File: src/rtl/fetch_sequencer_pkg.sv
// Shared types and constants for the instruction fetch sequencer and its decoder.
package fetch_sequencer_pkg;

  localparam int DEF_PC_W    = 12;
  localparam int DEF_INSTR_W = 16;

  typedef enum logic [2:0] {
    ST_IDLE,
    ST_FETCH,
    ST_DECODE,
    ST_EXECUTE,
    ST_HALT
  } fs_state_e;

  localparam logic [3:0] OP_NOP  = 4'h0;
  localparam logic [3:0] OP_LOAD = 4'h1;
  localparam logic [3:0] OP_SET  = 4'h2;
  localparam logic [3:0] OP_ADD  = 4'h3;
  localparam logic [3:0] OP_MULT = 4'h4;
  localparam logic [3:0] OP_JNZ  = 4'h5;
  localparam logic [3:0] OP_JZ   = 4'h6;
  localparam logic [3:0] OP_JMP  = 4'h7;

  // The upper half of the opcode space is reserved.
  function automatic logic op_is_illegal(input logic [3:0] op);
    return op[3];
  endfunction

endpackage

File: src/rtl/fetch_sequencer.sv
// Fetch/decode/execute sequencer: fetches instruction words, holds them in IR
// and strobes exec_en once per executed instruction.
module fetch_sequencer
  import fetch_sequencer_pkg::*;
#(
  parameter int PC_W    = DEF_PC_W,
  parameter int INSTR_W = DEF_INSTR_W
) (
  input  logic               clk,
  input  logic               rst,
  input  logic               start,
  output logic               imem_req,
  output logic [PC_W-1:0]    imem_addr,
  input  logic               imem_ack,
  input  logic [INSTR_W-1:0] imem_rdata,
  output logic [3:0]         opcode,
  output logic [PC_W-1:0]    operand,
  input  logic               pc_load,
  output logic               exec_en,
  output logic [PC_W-1:0]    pc,
  output logic               halted,
  output logic               illegal
);

  fs_state_e          state, state_nxt;
  logic [INSTR_W-1:0] ir, ir_nxt;
  logic [PC_W-1:0]    pc_nxt;
  logic               illegal_nxt;

  always_ff @(posedge clk or posedge rst) begin
    if (rst) begin
      state   <= ST_IDLE;
      pc      <= '0;
      ir      <= '0;
      illegal <= 1'b0;
    end else begin
      state   <= state_nxt;
      pc      <= pc_nxt;
      ir      <= ir_nxt;
      illegal <= illegal_nxt;
    end
  end

  // Strobes decode straight from state so reset kills them in the same cycle.
  always_comb begin
    state_nxt   = state;
    pc_nxt      = pc;
    ir_nxt      = ir;
    illegal_nxt = illegal;
    imem_req    = 1'b0;
    exec_en     = 1'b0;
    halted      = 1'b0;
    unique case (state)
      ST_IDLE, ST_HALT: begin
        halted = (state == ST_HALT);
        if (start) begin
          pc_nxt      = '0;
          illegal_nxt = 1'b0;
          state_nxt   = ST_FETCH;
        end
      end
      ST_FETCH: begin
        imem_req = 1'b1;
        if (imem_ack) begin
          ir_nxt    = imem_rdata;
          state_nxt = ST_DECODE;
        end
      end
      ST_DECODE: begin
        if (opcode == OP_NOP) begin
          state_nxt = ST_HALT;
        end else if (op_is_illegal(opcode)) begin
          illegal_nxt = 1'b1;
          state_nxt   = ST_HALT;
        end else begin
          state_nxt = ST_EXECUTE;
        end
      end
      ST_EXECUTE: begin
        exec_en   = 1'b1;
        pc_nxt    = pc_load ? operand : pc + PC_W'(1);
        state_nxt = ST_FETCH;
      end
      default: state_nxt = ST_IDLE;
    endcase
  end

  assign imem_addr = pc;
  assign opcode    = ir[INSTR_W-1 -: 4];
  assign operand   = ir[PC_W-1:0];

endmodule
File: config.mk
export PLATFORM = ihp-sg13g2
export DESIGN_NAME = fetch_sequencer
export DESIGN_NICKNAME = d
export VERILOG_FILES = /design/src/rtl/fetch_sequencer_pkg.sv /design/src/rtl/fetch_sequencer.sv
export SDC_FILE = /design/constraint.sdc
export NUM_CORES = 1
export LEC_CHECK = 0
export ABC_AREA = 1
export ABC_CLOCK_PERIOD_IN_PS = 3250
export BUFFER_PORTS_ARGS = -buffer_cell sg13g2_buf_2
export CAP_MARGIN = 0
export CORE_UTILIZATION = 52
export CTS_CLUSTER_SIZE = 6
export DETAILED_ROUTE_END_ITERATION = 8
export PLACE_DENSITY = 0.84
export SLEW_MARGIN = 20
export SYNTH_ARGS = -nofsm -noshare
export SYNTH_HDL_FRONTEND = slang
export SYNTH_SLANG_ARGS = --single-unit
File: constraint.sdc
create_clock -name clk -period 3.25 [get_ports clk]
set_input_delay 0.65 -clock clk [delete_from_list [all_inputs] [get_ports clk]]
set_output_delay 0.65 -clock clk [all_outputs]
set_load 0.02 [all_outputs]
==> results.yml, run 1 <==
setup_path:
  critPathTopFamily: "buffers and inverters"
  critPathLaunchType: "flop"
  cp_slowest_cell: "dfrbpq_1"
  slowest_delay_ps: 220
  crit_arrival_ps: 870
  cp-end-kind: "output port"
  worstPathMaxFanout: 5
  path_cells: "inv_1, nor3_1, buf_2"
  path_class: "reg2out"
  reg2reg_slack_ps: 1820
  cp_data_required_time_ps: 2600
  worst-path-buf-inv: 2
power:
  seq_power_share_pct: 53.0
  power_frac_clock_pct: 11.5
  p_int_mw: 1.11
  power_switching_mw: 0.519
  powerDensity_mw_per_mm2: 455
  power.total_mw: 1.63
  power_frac_comb_pct: 35.5
  ir_worst_vdd_uv: 9000
  p_sw_share_pct: 31.9
  p_leak_nw: 134
timing:
  finalMaxSlewViolations: 0
  period_minus_slack_ps: 1520
  worst_hold_slack_ps: 293
  clock.fmax_ghz: 0.658
  report.final.setup_viol: 0
  tns_ps: 0
  rsz0062_at_grt: "no"
  fin_ws_ps: 1730
  slew_headroom_pct: 88.3
  fin_skew_ps: 3.72
  worstMarginPinSlew_ps: 292
  hold_viol: 0
  period_share_pct: 46.8
  drv_fanout: 0
global_route:
  metal3_usage_pct: 10.5
  busiest_layer: "Metal2"
  grt_pass1_wl_um: 9140
  overflow: 0
  grt_pass1_vias: 1413
  grt_antenna_before_repair: 0
  grt_usage_pct: 7.01
  grt_use_metal4_pct: 0
  grt_max_degree: 9
  metal2_usage_pct: 18.6
floorplan:
  num_rows: 19
  core-area_sq_mm: 0.00534
  start_util_pct: 54.6
  chipWidth_um: 110
  tapcell.inserted: 0
  die_h_um: 110
  dieArea_sq_mm: 0.0121
  io_pins: 65
synthesis:
  ys_warn_count: 1
  synth_top_area_share_pct: 53.7
  synth.avg_cell_area_sq_um: 16.0
  seq_area_frac_synth_pct: 53.7
  synth_area_leaders: "dfrbpq_1 54%, o21ai_1 6.8%, a21oi_1 5.6%"
  synth_ff_type: "dfrbpq_1"
  syn_inst: 183
  synthesis.nets: 204
  synth.distinct_cells: 22
  ys_ff_latch: 32
  synth_area_leader_cell: "dfrbpq_1"
  syn_area_sq_mm: 0.00292
placed_design:
  dp_hpwl_um: 4750
  dpl_worst_slack_ps: 1780
  port_buffers: 64
  dpl_cell_area_sq_mm: 0.00345
  place.gp.congestion: 0.511
  dp_cells: 241
job:
  max_cap_violations: 0
detailed_routing:
  first_pass_iters: 4
  drtIter0Drc: 71
  ant_nets: 0
  route.detailed.drc: 0
  wirelength_um: 5830
  via_per_inst: 5.60
  vias: 1400
  wl_per_cell_um: 23.3
layout:
  multiInputGateArea_sq_mm: 0.00109
  ff_latch_area_sq_mm: 0.00157
  stdcell_area_sq_mm: 0.00358
  utilization_pct: 67.0
  nets: 273
  stdcell_count: 250
  num-fill-cells: 267
  drive_above_1_share_pct: 32.0
  area_growth_pct: 22.6
  insertedDiodeCount: 0
hold_path:
  hp-class: "reg2reg"
clocking:
  clockBufferDepth: 2
  cts-hold-fix-buffers: 0
  cts-root-buf: "buf_4"
  postCtsSetupBuffers: 0
  cts_tree: "done"
  post_cts_resized: 0
  path_clk_slew_ps: 40
  cts_made_buffers: 9
  clock_latency_ps: 210
  htree_levels: 3
  cts.sinks: 32
outcome:
  status: "finished clean"
-- placed cells by master, fill, tap and decap left out, types with 2 or more instances in the layout --
master,Yosys,routed
buf_4,1,9
xnor2_1,4,4
dfrbpq_1,32,32
buf_2,0,64
nor3_2,3,3
a21o_1,4,4
a21oi_1,18,18
nand4_1,2,2
o21ai_1,22,22
mux2_1,8,8
inv_1,23,23
nand2b_1,4,4
nand2_1,13,13
nand2_2,2,2
nand3_1,4,4
nor3_1,5,5
nor2b_1,3,3
buf_1,15,10
nor2_1,16,16
-- cell type report --
type	instances	area share [%]
Clock buffer	9	3.65
Sequential cell	32	43.8
Inverter	25	4.00
Timing Repair Buffer	74	18.2
Multi-Input combinational cell	110	30.3
-- state kept, by name, summed over array words and instances (netlist names) --
register,flops
state,3
illegal,1
imem_addr,12
ir,16
-- power groups by stage --
stage               Clock, mW  Combinational, mW  Sequential (mW)
CTS                     0.190              0.586            0.865
finish                  0.187              0.578            0.863
global route            0.207              0.633            0.884
global placement            0              0.580            0.862
floorplan                   0              0.294            0.931
detailed placement          0              0.584            0.869
-- Yosys cell counts, types with 5 or more instances --
cell type and count:
mux2_1 8, a21oi_1 18, inv_1 23, nor3_1 5, o21ai_1 22, dfrbpq_1 32
nand2_1 13, buf_1 15, nor2_1 16
-- tightest hold or removal path, stage by stage (launching register included) --
cell	delay (ps)
dfrbpq_1	180
nand2_1	50
o21ai_1	40
-- path summary, 6_finish.rpt --
kind	startpoint	cells after the start	to
worst max-delay path	state[0]$_DFFE_PP0P_	3	imem_req
worst min-delay path	illegal$_DFFE_PP0P_	2	illegal$_DFFE_PP0P_
worst max register to register	imem_addr[0]$_DFFE_PP0P_	8	imem_addr[10]$_DFFE_PP0P_
worst min register to register	illegal$_DFFE_PP0P_	2	illegal$_DFFE_PP0P_
max in group asynchronous	rst	4	imem_addr[3]$_DFFE_PP0P_
min in group asynchronous	rst	2	ir[13]$_DFFE_PP0P_
-- routing by layer --
metal / routed length, um / share of wire (%)
Metal2: 3100 / 53
Metal4: 161 / 2.8
Metal5: 0 / 0
Metal3: 2570 / 44
-- logic make-up (layout without fill, tap and decap cells) --
logic type,count (synthesis),in the layout,share of synthesized area (%)
flops,32,32,53.7
simple gates,53,53,15.7
compound gates,45,45,14.5
xor+xnor,4,4,1.99
mux,8,8,4.97
buf+inv,41,108,9.14
Note: power is estimated with default switching activity, not from simulation.
==> inputs of run 2 (changes only) <==
--- a/config.mk
+++ b/config.mk
@@ -6,13 +6,13 @@
 export NUM_CORES = 1
 export LEC_CHECK = 0
 export ABC_AREA = 1
-export ABC_CLOCK_PERIOD_IN_PS = 3250
+export ABC_CLOCK_PERIOD_IN_PS = 1200
 export BUFFER_PORTS_ARGS = -buffer_cell sg13g2_buf_2
 export CAP_MARGIN = 0
-export CORE_UTILIZATION = 52
+export CORE_UTILIZATION = 45
 export CTS_CLUSTER_SIZE = 6
 export DETAILED_ROUTE_END_ITERATION = 8
-export PLACE_DENSITY = 0.84
+export PLACE_DENSITY = 0.77
 export SLEW_MARGIN = 20
 export SYNTH_ARGS = -nofsm -noshare
 export SYNTH_HDL_FRONTEND = slang
==> constraint.sdc (replaced) <==
create_clock -name clk -period 1.2 [get_ports clk]
set_input_delay 0.24 -clock clk [delete_from_list [all_inputs] [get_ports clk]]
set_output_delay 0.24 -clock clk [all_outputs]
set_load 0.02 [all_outputs]
==> run 2 against run 1 <==
The flow now finishes with violations (setup timing). Critical path type is now reg2reg. Cell count is 7.6% higher. Flip-flop and latch count stayed put. Critical endpoint is now imem_addr[8]$_DFFE_PP0P_. Worst hold slack worse by 94 ps. Core utilization is 5.2 points lower.
==> results.yml, run 2 (synthesis gave the netlist of run 1 again) <==
outcome:
  status: "finished, violations left"
  violations: "setup timing"
detailed_routing:
  vias: 1423
  via_per_inst: 5.29
  wl_per_cell_um: 23.3
  wirelength_um: 6270
  ant_nets: 0
  drtIter0Drc: 62
  first_pass_iters: 4
  route.detailed.drc: 0
layout:
  layout_commonest_cell: "buf_2"
  stdcell_count: 269
  multiInputGateArea_sq_mm: 0.00109
  largest_reg_flops: 16
  nets: 286
  area_growth_pct: 28.3
  num-fill-cells: 322
  final_cell_mix: "64 x buf_2, 28 x dfrbpq_1, 27 x buf_1, 23 x inv_1, 22 x o21ai_1"
  insertedDiodeCount: 0
  drive_above_1_share_pct: 32.3
  largest_register: "ir"
  utilization_pct: 61.8
  ff_latch_area_sq_mm: 0.00157
floorplan:
  dieArea_sq_mm: 0.0134
  io_pins: 65
  start_util_pct: 48.2
  num_rows: 20
  core-area_sq_mm: 0.00606
  die_h_um: 116
  tapcell.inserted: 0
  chipWidth_um: 116
job:
  max_cap_violations: 0
setup_path:
  crit_start: "imem_addr[1]$_DFFE_PP0P_"
  cp_data_required_time_ps: 1300
  cp_slowest_cell: "dfrbpq_2"
  slowest_delay_ps: 200
  path_cells: "nand2_2, nor3_2, nand4_1, nor3_2, buf_1, buf_1, nor2b_1, o21ai_1, o21ai_1"
  critPathLaunchType: "flop"
  crit_arrival_ps: 1310
  path_class: "reg2reg"
  worstPathMaxFanout: 4
  cp-end-kind: "flop"
  reg2reg_from: "imem_addr[1]$_DFFE_PP0P_"
timing:
  worst_hold_slack_ps: 199
  clock.fmax_ghz: 0.821
  fin_ws_ps: -17.5
  finalMaxSlewViolations: 0
  fin_skew_ps: 2.51
  rsz0062_at_grt: "yes"
  hold_viol: 0
  period_minus_slack_ps: 1220
  slew_headroom_pct: 90.7
  worstMarginPinSlew_ps: 234
  report.final.setup_viol: 2
  drv_fanout: 0
  period_share_pct: 101
clocking:
  cts-hold-fix-buffers: 0
  cts_tree: "done"
  clock_latency_ps: 210
  cts-root-buf: "buf_4"
  htree_levels: 3
  cts.sinks: 32
  cts_made_buffers: 9
  path_clk_slew_ps: 40
  postCtsSetupBuffers: 0
  clockBufferDepth: 2
  post_cts_resized: 0
placed_design:
  place.gp.congestion: 0.516
  dp_cells: 248
  port_buffers: 64
  dpl_worst_slack_ps: 23.9
  dp_hpwl_um: 4930
global_route:
  grt_use_metal4_pct: 0
  grt_pass1_vias: 1490
  grt_usage_pct: 6.57
  grt_antenna_before_repair: 0
  grt_pass1_wl_um: 9820
  overflow: 0
  metal3_usage_pct: 10.7
  metal2_usage_pct: 16.3
  grt_max_degree: 9
  busiest_layer: "Metal2"
power:
  ir_worst_vdd_uv: 10100
  p_leak_nw: 166
  powerDensity_mw_per_mm2: 1210
hold_path:
  hold_start: "imem_rdata[11]"
  hp-class: "in2reg"
==> run 2: worst paths after layout <==
path / endpoint / slack, ps / depth (start not counted)
max in group asynchronous: imem_addr[6]$_DFFE_PP0P_ / 540 / 3
setup / recovery: imem_addr[8]$_DFFE_PP0P_ / -20 / 9
hold reg to reg: ir[11]$_DFFE_PP0P_ / 310 / 2
min in group asynchronous: ir[13]$_DFFE_PP0P_ / 350 / 2
hold / removal: ir[11]$_DFFE_PP0P_ / 200 / 3
setup reg to reg: imem_addr[8]$_DFFE_PP0P_ / -20 / 9
==> run 2: worst max-delay path, delay by kind of cell, from the launching register on <==
kind | cells | cell delay [ps]
flip-flops | 1 | 200
AO/OA/AOI/OAI | 2 | 140
AND/OR/NAND/NOR | 5 | 560
buffers and inverters | 2 | 190
==> run 2: report_power, final <==
part / switching, mW / total [mW] / internal, mW
registers: 0.249 / 2.34 / 2.09
clock network: 0.251 / 0.581 / 0.330
logic: 0.948 / 1.63 / 0.681
total: 1.45 / 4.55 / 3.10
==> run 2: final cells by class <==
type                    count  share of cell area, %
clock buffers              15                   4.65
inverters                  25                   3.83
multi-input cells         110                   29.2
flip-flops and latches     32                   42.0
repair buffers             87                   20.3
==> run 2: routing by layer <==
| layer | wire, um | part of all wire (%) |
|---|---|---|
| Metal2 | 3290 | 52 |
| Metal3 | 2920 | 47 |
| Metal4 | 58 | 0.93 |
| Metal5 | 0 | 0 |
==> run 2: stage by stage <==
| step | setup TNS (ps) | power [mW] | area (sq um) |
|---|---|---|---|
| global placement | 0 | 3.95 | 3530 |
| finish | -17.8 | 4.55 | 3750 |
| global route | -294 | 4.83 | 3750 |
| CTS | 0 | 4.59 | 3700 |
| floorplan | -64.2 | 3.33 | 2930 |
| detailed placement | 0 | 3.99 | 3530 |
==> inputs of run 3 (changes only) <==
--- a/config.mk
+++ b/config.mk
@@ -6,14 +6,16 @@
 export NUM_CORES = 1
 export LEC_CHECK = 0
 export ABC_AREA = 1
-export ABC_CLOCK_PERIOD_IN_PS = 1200
+export ABC_CLOCK_PERIOD_IN_PS = 1500
 export BUFFER_PORTS_ARGS = -buffer_cell sg13g2_buf_2
 export CAP_MARGIN = 0
-export CORE_UTILIZATION = 45
+export CORE_UTILIZATION = 52
 export CTS_CLUSTER_SIZE = 6
 export DETAILED_ROUTE_END_ITERATION = 8
-export PLACE_DENSITY = 0.77
+export PLACE_DENSITY = 0.84
+export RECOVER_POWER = 100
 export SLEW_MARGIN = 20
 export SYNTH_ARGS = -nofsm -noshare
 export SYNTH_HDL_FRONTEND = slang
 export SYNTH_SLANG_ARGS = --single-unit
+export TNS_END_PERCENT = 30
==> constraint.sdc (replaced) <==
create_clock -name clk -period 1.5 [get_ports clk]
set_input_delay 0.3 -clock clk [delete_from_list [all_inputs] [get_ports clk]]
set_output_delay 0.3 -clock clk [all_outputs]
set_load 0.02 [all_outputs]
==> run 3 against run 2 <==
The run now ends clean. Sequential power shrank 21%. Clock-buffer cell count decreased by 6. Register-to-register slack improved by 220 ps. Largest power group unchanged. Highest routed layer unchanged.
==> results.yml, run 3 (synthesis gave the netlist of run 1 again) <==
setup_path:
  worstPathMaxFanout: 7
  reg2reg_slack_ps: 200
  reg2reg_from: "imem_addr[0]$_DFFE_PP0P_"
  r2r_end: "imem_addr[10]$_DFFE_PP0P_"
  reg2reg_depth: 8
  critPathLaunchType: "flop"
  cp-end-kind: "output port"
  path_class: "reg2out"
  cp-endpoint: "exec_en"
  crit_arrival_ps: 1030
  crit_start: "state[0]$_DFFE_PP0P_"
  cp_data_required_time_ps: 1200
hold_path:
  hp-class: "in2reg"
timing:
  period_share_pct: 88.5
  clock.fmax_ghz: 0.753
  finalMaxSlewViolations: 0
  tns_ps: 0
  period_minus_slack_ps: 1330
  fin_skew_ps: 5.74
  report.final.setup_viol: 0
  hold_viol: 0
  drv_fanout: 0
  worstMarginPinSlew_ps: 230
  slew_headroom_pct: 90.8
  rsz0062_at_grt: "no"
clocking:
  cts-hold-fix-buffers: 0
  cts.sinks: 32
  clock_latency_ps: 220
  cts_made_buffers: 9
  post_cts_resized: 0
  cts-root-buf: "buf_4"
  postCtsSetupBuffers: 0
  cts_tree: "done"
  path_clk_slew_ps: 40
  htree_levels: 3
  clockBufferDepth: 2
detailed_routing:
  vias: 1399
  wirelength_um: 5940
  drtIter0Drc: 79
  route.detailed.drc: 0
  ant_nets: 0
  first_pass_iters: 4
  via_per_inst: 5.46
  wl_per_cell_um: 23.2
global_route:
  grt_max_degree: 9
  grt_pass1_vias: 1442
  grt_pass1_wl_um: 9470
  grt_antenna_before_repair: 0
  overflow: 0
  grt_usage_pct: 7.26
power:
  seq_power_share_pct: 53.9
  power_frac_clock_pct: 11.8
  power_frac_comb_pct: 34.3
  p_leak_nw: 127
  powerDensity_mw_per_mm2: 974
  ir_worst_vdd_uv: 7790
  p_int_mw: 2.32
  power_switching_mw: 1.12
  p_sw_share_pct: 32.6
layout:
  largest_reg_flops: 16
  area_growth_pct: 21.1
  insertedDiodeCount: 0
  largest_register: "ir"
  drive_above_1_share_pct: 12.9
  final_cell_mix: "60 x buf_1, 32 x dfrbpq_1, 24 x inv_1, 22 x o21ai_1, 20 x buf_2"
  num-fill-cells: 306
  utilization_pct: 66.1
  nets: 279
  layout_commonest_cell: "buf_1"
floorplan:
  core-area_sq_mm: 0.00534
  dieArea_sq_mm: 0.0121
  io_pins: 65
  chipWidth_um: 110
  die_h_um: 110
  num_rows: 19
  start_util_pct: 54.6
  tapcell.inserted: 0
placed_design:
  port_buffers: 64
  place.gp.congestion: 0.509
  dp_hpwl_um: 4920
outcome:
  status: "finished clean"
job:
  max_cap_violations: 0
==> run 3: worst min-delay path by stage <==
stage                     depth (start not counted)            startpoint  slack [ps]              endpoint
final                                             3        imem_rdata[11]         260    ir[11]$_DFFE_PP0P_
after global routing                              3        imem_rdata[15]         240    ir[15]$_DFFE_PP0P_
after CTS                                         3        imem_rdata[10]         250    ir[10]$_DFFE_PP0P_
after detailed placement                          2   illegal$_DFFE_PP0P_         300   illegal$_DFFE_PP0P_
after global placement                            2   illegal$_DFFE_PP0P_         290   illegal$_DFFE_PP0P_
after floorplan                                   2  state[2]$_DFFE_PP0P_         320  state[2]$_DFFE_PP0P_
==> run 3: power groups by stage <==
stage	clock network (mW)	registers [mW]	logic (mW)
after detailed placement	0	1.88	1.29
after floorplan	0	2.02	0.636
after global routing	0.458	1.90	1.31
after CTS	0.418	1.87	1.29
final	0.406	1.85	1.18
after global placement	0	1.86	1.26
==> run 3: layout make-up <==
type	instances	area, sq um	share of cell area [%]
multi-input combinational	110	1080	30.5
timing repair buffer	80	617	17.5
inverter	25	142	4.00
clock buffer	9	131	3.70
sequential	32	1570	44.4
==> run 3: per-stage QoR <==
step,instance area [sq um],setup slack (ps),hold WS (ps),power [mW],cells
CTS,3630,155,248,3.58,256
global route,3530,58.6,241,3.66,256
floorplan,2920,185,322,2.65,183
global placement,3500,305,292,3.13,247
finish,3530,172,260,3.44,256
detailed placement,3500,260,298,3.17,247
==> run 3: critical path, cell delays in order (launching register included) <==
cell	delay [ps]
dfrbpq_1	220
inv_1	80
nor3_2	220
buf_1	160
buf_1	140
==> run 3: routing by layer <==
metal | global-route usage (%) | share of wire (%) | vias to the layer above | routed length [um]
Metal5 | 0 | 0 | - | 0
Metal4 | 0 | 1.8 | 0 | 107
Metal2 | 19.7 | 56 | 611 | 3300
Metal3 | 10.6 | 43 | 24 | 2530
Metal1 | - | - | 764 | -
